### src/rtl/sync_fifo.sv
// Parametrised show-ahead synchronous FIFO with occupancy count, programmable
// almost-full/almost-empty thresholds, synchronous flush and sticky error flags.
module sync_fifo #(
    parameter int W  = 8,
    parameter int D  = 4,
    parameter int AF = D - 1,
    parameter int AE = 1,
    parameter int CW = $clog2(D) + 1
) (
    input  logic          clk,
    input  logic          reset_n,
    input  logic          clear,
    input  logic          wr_en,
    input  logic [W-1:0]  wr_data,
    output logic          wr_full,
    output logic          almost_full,
    input  logic          rd_en,
    output logic [W-1:0]  rd_data,
    output logic          rd_empty,
    output logic          almost_empty,
    output logic [CW-1:0] count,
    output logic          overflow,
    output logic          underflow
);

    localparam int AW = $clog2(D);
    localparam int PW = AW + 1;

    generate
        if (W < 1) begin : g_bad_w
            $error("sync_fifo: W must be >= 1");
        end
        if (D < 2 || (D & (D - 1)) != 0) begin : g_bad_d
            $error("sync_fifo: D must be a power of two >= 2");
        end
        if (AF < 1 || AF > D) begin : g_bad_af
            $error("sync_fifo: AF must be in 1..D");
        end
        if (AE < 0 || AE > D - 1) begin : g_bad_ae
            $error("sync_fifo: AE must be in 0..D-1");
        end
        if (CW != PW) begin : g_bad_cw
            $error("sync_fifo: CW is derived and must not be overridden");
        end
    endgenerate

    logic [W-1:0]  mem [D];
    logic [PW-1:0] wr_ptr, rd_ptr;
    logic [PW-1:0] next_wr_ptr, next_rd_ptr;
    logic [CW-1:0] next_count;
    logic          writing, reading;
    logic          next_empty, next_full;

    assign writing = wr_en & ~wr_full;
    assign reading = rd_en & ~rd_empty;

    // Flags are registered from next-state pointers so they are exact one
    // cycle after the causing edge; clear forces both pointers home.
    always_comb begin
        next_wr_ptr = wr_ptr;
        next_rd_ptr = rd_ptr;
        if (clear) begin
            next_wr_ptr = '0;
            next_rd_ptr = '0;
        end else begin
            next_wr_ptr = wr_ptr + PW'(writing);
            next_rd_ptr = rd_ptr + PW'(reading);
        end
    end

    assign next_count = CW'(next_wr_ptr - next_rd_ptr);
    assign next_empty = (next_wr_ptr == next_rd_ptr);
    assign next_full  = (next_wr_ptr == {~next_rd_ptr[AW], next_rd_ptr[AW-1:0]});

    always_ff @(posedge clk or negedge reset_n) begin
        if (!reset_n) begin
            wr_ptr       <= '0;
            rd_ptr       <= '0;
            count        <= '0;
            rd_empty     <= 1'b1;
            wr_full      <= 1'b0;
            almost_empty <= 1'b1;
            almost_full  <= 1'b0;
            overflow     <= 1'b0;
            underflow    <= 1'b0;
        end else begin
            wr_ptr       <= next_wr_ptr;
            rd_ptr       <= next_rd_ptr;
            count        <= next_count;
            rd_empty     <= next_empty;
            wr_full      <= next_full;
            almost_empty <= (next_count <= CW'(AE));
            almost_full  <= (next_count >= CW'(AF));
            overflow     <= clear ? 1'b0 : (overflow  | (wr_en & wr_full));
            underflow    <= clear ? 1'b0 : (underflow | (rd_en & rd_empty));
        end
    end

    // Storage is deliberately not reset; a clear-cycle write is discarded.
    always_ff @(posedge clk) begin
        if (writing && !clear)
            mem[wr_ptr[AW-1:0]] <= wr_data;
    end

    assign rd_data = mem[rd_ptr[AW-1:0]];

`ifndef SYNTHESIS
    always_ff @(posedge clk) begin
        if (reset_n && wr_en && wr_full)
            $warning("sync_fifo: write request while full");
        if (reset_n && rd_en && rd_empty)
            $warning("sync_fifo: read request while empty");
    end
`endif

endmodule

### config.mk
export PLATFORM = ihp-sg13g2
export DESIGN_NAME = sync_fifo
export DESIGN_NICKNAME = d
export VERILOG_FILES = /design/src/rtl/sync_fifo.sv
export SDC_FILE = /design/constraint.sdc
export NUM_CORES = 1
export LEC_CHECK = 0
export ABC_AREA = 1
export BUFFER_PORTS_ARGS = -buffer_cell sg13g2_buf_2
export CORE_UTILIZATION = 25
export CTS_CLUSTER_DIAMETER = 30
export DETAILED_ROUTE_END_ITERATION = 8
export GPL_ROUTABILITY_DRIVEN = 1
export PLACE_DENSITY_LB_ADDON = 0.2
export SKIP_CTS_REPAIR_TIMING = 1
export SLEW_MARGIN = 5
export SYNTH_ARGS = -nofsm -noshare
export SYNTH_HDL_FRONTEND = slang
export SYNTH_SLANG_ARGS = --single-unit
### constraint.sdc
create_clock -name clk -period 1.8 [get_ports clk]
set_clock_uncertainty 0.1 [all_clocks]
set_input_delay 0.27 -clock clk [delete_from_list [all_inputs] [get_ports clk]]
set_output_delay 0.27 -clock clk [all_outputs]
set_load 0.01 [all_outputs]
Word level (Yosys, flattened, before mapping)

Memories as Yosys holds them, arrays and structs flattened.
Cells that the tools add are included.

Magnitude comparators: 2
Bitwise logic cells: 9
Eq/ne operators: 2
Multiplexer cells: 6
Reduce and logical (&&, ||, !) cells: 2
Shift operators: 0
Multipliers: 0
Add/sub/neg operators: 3
Divide/modulo/power cells: 0

Operators by type and width:

| kind               | number |
|---|---|
| $add 3x1->3        | 2 |
| $eq 3x3->1         | 2 |
| $mux 3             | 2 |
| $and 1x1->1        | 4 |
| $mux 1             | 4 |
| $ge 3x2->1 const B | 1 |
| $le 3x1->1 const B | 1 |
| $not 1->1          | 3 |
| $sub 3x3->3        | 1 |
| $or 1x1->1         | 2 |
| $logic_and 1x1->1  | 1 |
| $logic_not 1->1    | 1 |

Memory bits (read-only): 0
Word-level logic and storage cells: 34
Bits in writable memories: 32
Bits of input ports: 13
Latch bits: 0
Memories: 1
Flip-flop bits (word level): 15

Memories:

| memory | depth | bits a word | rd ports | clocked after memory_dff | wr ports | RTL line | source |
|---|---|---|---|---|---|---|---|
| mem    | 4     | 8           | 1        | 0                        | 1        | 47       | `logic [W-1:0] mem [D];` |

Longest topological paths before layout

Gate-level depths: netlist (run 1).

Word-level depth: 6
Gate-level depth with buffers: 11
Gate-level depth less buffers: 11

Least setup slack after synthesis (run 1)

OpenSTA, ideal clock, no wires.

Kind: input port to flip-flop
Start: in wr_en
End: reg almost_empty
Stages on the path: 9
Path slack: 0.700 ns
Data required time: 1.576 ns
Data arrival time: 0.875 ns
Setup time: 0.124 ns
Buffers on the path: 0
Cell sequence: nand2_2 > nor2_2 > nand2_2 > nand2_1 > nand2_1 > nand2_2 > nand2_2 > xnor2_1 > nand2_1

Word-level cells in the longest chain between the ends: 5

RTL lines:

| item                 | RTL line | source |
|---|---|---|
| start, declared      | 13       | `input logic wr_en,` |
| $and 1x1->1          | 54       | `assign writing = wr_en & ~wr_full;` |
| $add 3x1->3          | 66       | `next_wr_ptr = wr_ptr + PW'(writing);` |
| $mux 3               | 62       | `if (clear) begin` |
| $sub 3x3->3          | 71       | `assign next_count = CW'(next_wr_ptr - next_rd_ptr);` |
| $le 3x1->1           | 92       | `almost_empty <= (next_count <= CW'(AE));` |
| end signal, assigned | 92       |  |
| end, declared        | 20       | `output logic almost_empty,` |

Every way passes these cells.

Worst setup path in the final report (run 1)

Start: reg rd_ptr[0]
End: out rd_data[2]

Word-level cells in the longest chain between the ends: 1

RTL lines:

| item                   | RTL line | source |
|---|---|---|
| start, declared        | 48       | `logic [PW-1:0] wr_ptr, rd_ptr;` |
| start signal, assigned | 88       | `rd_ptr <= next_rd_ptr;` |
| $mem_v2 4x8            | -        |  |
| end, declared          | 18       | `output logic [W-1:0] rd_data,` |

Every way passes these cells.

==> impl_metrics.ini, run 1 <==
[die]
tap_cells = 0
die_h_um = 161
rows = 32
core_area_sq_um = 15200
initial_utilization = 0.261
design.die.area_sq_um = 26000
io_pins = 30
die_w_um = 161

[final_layout]
fin_util = 0.304
nFillCells = 1056
layout_commonest_cell = nand2_1
final_cell_mix = nand2_1 (70), dfrbpq_1 (47), o21ai_1 (32), tiehi (32), buf_2 (29)
finalInstanceArea_sq_um = 4620
final_cell_count_no_fill = 322
drive_above_1_share = 0.168
regArea_sq_um = 2300
finalNetCount = 336
multiInputGateArea_sq_um = 1440
antenna_cells = 0
area_delta_synth_final_pct = 16.2

[drt]
drt_pass1_iterations = 4
num_vias = 1726
metal4_length_um = 61
ant_nets = 0
viasPerCell = 5.36
drtIter0Drc = 85
route.metal3.wl_mm = 3.31
wl_mm = 7.02
drc_errors = 0
drt-metal2-wl_mm = 3.65
wl_per_cell_um = 21.8

[sta]
worst_pin_slew_ns = 0.227
relSlewSlack = 0.910
slew_viol_final = 0
finalSetupViolations = 0
drv_fanout = 0
tns_ns = 0
fin_crit_sh = 0.806
rsz0062_at_grt = false
period_needed_ns = 1.45
fmax_mhz = 689
finalHoldViolCount = 0
setup_slack_ns = 0.349

[power_and_ir_drop]
ir_drop_mv = 6.28
p_leak_nw = 674
power.density_nw_per_um2 = 602

[clock_tree]
path_clk_slew_ns = 0.04
cts_root_buf = buf_4
ctsHtreeMaxLevel = 3
numCtsBuffers = 9
cts_tree = built
clk_path_buf_depth = 2
clk_latency_ns = 0.23
cts_sinks = 47

[global_route]
grt_pass1_wl_mm = 11.0
grt_max_degree = 9
grt_pass1_vias = 1776
grt_overflow = 0
grt_use_total = 0.0386
antenna_found_initial = 0

[placed_design]
portBuffers = 29
place_inst = 312
dp_hpwl_mm = 5.49
gp_congestion = 0.466
dpl_cell_area_sq_um = 4480
dp_slack_ns = 0.484

[logic_synthesis]
avgSynthCellArea_sq_um = 16.3
syn_inst = 244
ys_seq_area_frac = 0.579
syn-cell-area_sq_um = 3980
yosys_warnings = 1
synth.top_cell.area_share = 0.579
synth-main-ff-cell = dfrbpq_1
synth.area.top_cells = dfrbpq_1 (58%), nand2_1 (13%), o21ai_1 (7.3%)
synth-seq-cells = 47
synth.distinct_cells = 24
yosysTopAreaCell = dfrbpq_1

[flow_run]
max-cap-violations = 0

[setup_path]
required_ns = 1.43
start_kind = register
cp_max_fo = 8
setup.worst_path.end_class = output pin
path_class = register to output pin
r2r_cells = 8
cp.arrival_ns = 1.08

[status]
status = finished clean

[hold_path]
min_path_type = input pin to asynchronous set/reset pin
[final timing paths]
| path | slack [ns] | start | to |
|---|---|---|---|
| setup / recovery | 0.35 | rd_ptr[0] | rd_data[2] |
| hold / removal | 0.13 | reset_n | count[2] |
| setup reg to reg | 0.54 | rd_ptr[0] | almost_full |
| hold reg to reg | 0.18 | underflow | underflow |
| max in group asynchronous | 1.21 | reset_n | overflow |
| min in group clk | 0.13 | clear | underflow |
[sequential cells by signal, summed over array words and instances, names as in the netlist]
register and count:
almost_empty 1, count 3, rd_ptr 3, wr_full 1, mem 32, overflow 1
rd_empty 1, wr_ptr 3, underflow 1, almost_full 1
[cells in the mapped netlist (2+ instances only)]
library cell	n
nand2_1	70
a21oi_1	21
nand3_1	9
nor2_2	2
nand2b_1	3
nand2_2	6
inv_2	3
dfrbpq_1	47
a22oi_1	8
nor2_1	7
nor2b_1	2
o21ai_1	32
nor2b_2	2
buf_1	6
inv_1	17
[power by group]
part / internal, mW / switching (mW) / total, mW
Combinational: 0.203 / 0.266 / 0.469
Clock: 0.185 / 0.223 / 0.409
Sequential: 1.81 / 0.0951 / 1.90
[stage by stage]
stage	hold WS, ns	total power, mW
after floorplan	0.168	2.22
after global placement	0.179	2.40
after detailed placement	0.174	2.40
after CTS	0.118	2.82
after global routing	0.102	2.94
final	0.127	2.78
[cell families after synthesis]
family,share of synthesized area
other,0.00183
DFF,0.579
and+or+nand+nor,0.211
buffers and inverters,0.0580
AOI/OAI and AO/OA,0.143
xor gates and xnor gates,0.00730
[critical path: stages, from the launching register on]
cell and delay [ns]:
dfrbpq_1 0.32, buf_1 0.22, a21oi_1 0.11, a22oi_1 0.10, buf_2 0.11
[area by class of cell]
class                           instances  area share
Clock buffer                            9      0.0283
Clock inverter                          1     0.00118
Inverter                               21      0.0287
Multi-Input combinational cell        167       0.311
Sequential cell                        47       0.499
Tie cell                               32      0.0503
Timing Repair Buffer                   45      0.0821
[layer usage]
metal | up-vias | track usage | part of all wire
Metal5 | - | 0 | 0
Metal4 | 0 | 0 | 0.0087
Metal3 | 16 | 0.0693 | 0.47
Metal2 | 756 | 0.0869 | 0.52
Metal1 | 954 | - | -
Power figures use the tool's default switching activity.
==> run 2, diff against run 1 <==
==> constraint.sdc (replaced) <==
create_clock -name clk -period 1.3 [get_ports clk]
set_clock_uncertainty 0.1 [all_clocks]
set_input_delay 0.195 -clock clk [delete_from_list [all_inputs] [get_ports clk]]
set_output_delay 0.195 -clock clk [all_outputs]
set_load 0.01 [all_outputs]
==> run 2 against run 1 <==
Against the previous run:
- non-clock buffer count increased by 3
- sequential cell count unchanged
- hold slack got worse by 0.082 ns
- sequential share of layout area decreased by 0.66 points
- clock power increased by 40%
- register-to-register slack got worse by 0.44 ns
- critical path type unchanged
- critical endpoint is now rd_data[5]
- largest power group unchanged
==> impl_metrics.ini, run 2 (synthesis gave the netlist of run 1 again) <==
[drt]
drt_pass1_iterations = 4
num_vias = 1724
drc_errors = 0
ant_nets = 0
viasPerCell = 5.30
wl_mm = 6.83
drtIter0Drc = 102
wl_per_cell_um = 21.0

[global_route]
grt_overflow = 0
grt_pass1_vias = 1865
metal4_usage = 0
grt_pass1_wl_mm = 10.9
grt-busiest-layer = Metal2
antenna_found_initial = 0
gr-usage-metal2 = 0.0840
grt_use_total = 0.0379
grtUsagemetal3 = 0.0689
grt_max_degree = 9

[die]
rows = 32
die_h_um = 161
die_w_um = 161
core_area_sq_um = 15200
io_pins = 30
tap_cells = 0
design.die.area_sq_um = 26000
initial_utilization = 0.261

[clock_tree]
cts_tree = built
ctsHtreeMaxLevel = 3
cts_sinks = 47
numCtsBuffers = 9
clk_latency_ns = 0.23
path_clk_slew_ns = 0.05
cts_root_buf = buf_4
clk_path_buf_depth = 2

[sta]
drv_fanout = 0
fin_crit_sh = 0.929
hold_slack_ns = 0.0448
tns_ns = 0
finalSetupViolations = 0
fmax_mhz = 828
finalHoldViolCount = 0
slew_viol_final = 0
rsz0062_at_grt = true
worst_pin_slew_ns = 0.192
setup_slack_ns = 0.0922
relSlewSlack = 0.923
period_needed_ns = 1.21

[flow_run]
max-cap-violations = 0

[setup_path]
crit_family = buffers and inverters
cp.arrival_ns = 0.91
slowest_stage = dfrbpq_2
path_class = register to output pin
max_stage_delay_ns = 0.24
path_buf_inv = 2
cpMostUsedCell = buf_2
required_ns = 1.00
path_cells = buf_2 -> a21oi_1 -> a22oi_1 -> buf_2
start_kind = register
cp_max_fo = 8
setup.worst_path.end_class = output pin

[final_layout]
drive_above_1_share = 0.203
fin_util = 0.308
largest_reg_flops = 32
area_delta_synth_final_pct = 17.9
finalNetCount = 339
final_cell_mix = nand2_1 (70), dfrbpq_1 (45), buf_2 (34)
antenna_cells = 0
layout_commonest_cell = nand2_1

[power_and_ir_drop]
ir_drop_mv = 5.57
p_leak_nw = 674
power.density_nw_per_um2 = 827
power_mw = 3.88

[placed_design]
gp_congestion = 0.466
portBuffers = 29
dp_hpwl_mm = 5.27
dp_slack_ns = 0.0597

[status]
status = finished clean

[hold_path]
min_path_type = input pin to register
-- run 2: cell types whose count changed in the layout (fill, tap and decap cells not counted), sizes merged --
cell,delta
buf,+3
-- run 2: routing by layer --
metal | share of wire | wire [um]
Metal2 | 0.52 | 3550
Metal3 | 0.48 | 3250
Metal4 | 0.0045 | 31
Metal5 | 0 | 0
-- run 2: final timing paths --
kind                       startpoint     endpoint  slack (ns)  cells after the start
max reg2reg                 rd_ptr[0]  almost_full        0.10                      9
min                             clear    underflow        0.04                      2
max                         rd_ptr[0]   rd_data[5]        0.09                      4
min in group asynchronous     reset_n    underflow        0.06                      1
min reg2reg                 underflow    underflow        0.18                      2
max in group asynchronous     reset_n    wr_ptr[1]        0.78                      2
-- run 2: where the power goes --
part	switching [mW]	internal, mW	total, mW
sequential	0.130	2.51	2.64
clock	0.315	0.257	0.572
combinational	0.373	0.296	0.669
-- run 2: stage by stage --
stage | cells | area [sq um]
after CTS | 323 | 4640
after global placement | 313 | 4500
after floorplan | 275 | 4200
after global routing | 325 | 4690
after detailed placement | 313 | 4500
final | 325 | 4690
-- run 2: final cells by class --
cell class,instances,area [sq um]
Clock buffer,9,131
Fill cell,1032,10500
Tie cell,32,232
Sequential cell,47,2310
Timing Repair Buffer,48,439
Multi-Input combinational cell,167,1440
Clock inverter,1,5.44
Inverter,21,132
==> run 3, diff against run 2 <==
==> constraint.sdc (replaced) <==
create_clock -name clk -period 1 [get_ports clk]
set_clock_uncertainty 0.1 [all_clocks]
set_input_delay 0.15 -clock clk [delete_from_list [all_inputs] [get_ports clk]]
set_output_delay 0.15 -clock clk [all_outputs]
set_load 0.01 [all_outputs]
==> run 3 against run 2 <==
Against the previous run:
- the run now ends with setup timing unresolved
- combinational power up 58%
- largest cell class unchanged
- final cell count up 11%
- hold slack lost 0.027 ns
- largest power group unchanged
==> impl_metrics.ini, run 3 (synthesis gave the netlist of run 1 again) <==
[status]
status = finished with violations
violations = setup timing

[placed_design]
dpl_cell_area_sq_um = 4730
dp_hpwl_mm = 5.55
portBuffers = 29
gp_congestion = 0.469
place_inst = 335
dp_slack_ns = -0.172

[final_layout]
finalNetCount = 368
nFillCells = 1047
final_cell_mix = nand2_1 (63), dfrbpq_1 (43), buf_2 (33)
drive_above_1_share = 0.264
layout_commonest_cell = nand2_1
area_delta_synth_final_pct = 33.5
finalInstanceArea_sq_um = 5310
antenna_cells = 0
fin_util = 0.349
largest_reg_flops = 32
final_cell_count_no_fill = 360

[setup_path]
cp_max_fo = 6
start_kind = register
crit_end = rd_data[5]
setup.worst_path.end_class = output pin
path_class = register to output pin
reg2reg_slack_ns = -0.18
cp.arrival_ns = 0.96
r2r_cells = 10
critPathLaunch = rd_ptr[0]
required_ns = 0.75
worstReg2RegStart = wr_full
r2r_end = almost_full

[sta]
tns_ns = -2.49
drv_fanout = 0
fin_crit_sh = 1.21
relSlewSlack = 0.933
finalHoldViolCount = 0
slew_viol_final = 0
fmax_mhz = 828
hold_slack_ns = 0.0181
finalSetupViolations = 28
period_needed_ns = 1.21
rsz0062_at_grt = true
worst_pin_slew_ns = 0.167
setup_slack_ns = -0.208

[clock_tree]
cts_root_buf = buf_4
clk_path_buf_depth = 2
clk_latency_ns = 0.24
cts_sinks = 47
ctsHtreeMaxLevel = 3
cts_tree = built
path_clk_slew_ns = 0.05
numCtsBuffers = 9

[hold_path]
hp-start = wr_en
min_path_type = input pin to register

[power_and_ir_drop]
ir_drop_mv = 13.6
p_leak_nw = 639
power_mw = 5.35
power.density_nw_per_um2 = 1010

[drt]
wl_per_cell_um = 21.2
ant_nets = 0
viasPerCell = 5.19
num_vias = 1868
drc_errors = 0
drt_pass1_iterations = 4
wl_mm = 7.64
drtIter0Drc = 88

[die]
design.die.area_sq_um = 26000
io_pins = 30
rows = 32
tap_cells = 0
die_h_um = 161
core_area_sq_um = 15200
die_w_um = 161
initial_utilization = 0.261

[global_route]
antenna_found_initial = 0
grt_pass1_wl_mm = 11.6
grt_use_total = 0.0404
grt_overflow = 0
grt_max_degree = 9
grt_pass1_vias = 1908

[flow_run]
max-cap-violations = 0
run 3: cell type report:
type                       count  area [sq um]  area share
clock buffer                  15           174      0.0328
clock inverter                 1          5.44     0.00103
inverter                      21           138      0.0260
multi-input combinational    167          1500       0.282
sequential                    47          2310       0.435
tie                           32           232      0.0438
timing repair buffer          77           951       0.179
run 3: power breakdown:
part / internal (mW) / switching (mW) / total (mW)
combinational: 0.523 / 0.540 / 1.06
sequential: 3.26 / 0.176 / 3.43
clock: 0.402 / 0.454 / 0.856
run 3: how the worst min path moves through the flow:
stage	to	cells past startpoint	slack (ns)
final	overflow	3	0.02
after global routing	overflow	3	0.004
after CTS	overflow	3	0.005
after detailed placement	overflow	2	0.18
after global placement	overflow	2	0.17
after floorplan	overflow	1	0.11
run 3: critical path, cell delays in order, from the launching register on:
cell	delay [ns]
dfrbpq_2	0.25
buf_8	0.11
buf_16	0.07
a21oi_1	0.05
a22oi_1	0.11
buf_2	0.12
run 3: routing by layer:
metal | wire length, um | global-route usage | part of all wire
Metal5 | 0 | 0 | 0
Metal4 | 60 | 0 | 0.0078
Metal3 | 3500 | 0.0712 | 0.46
Metal2 | 4090 | 0.0925 | 0.53
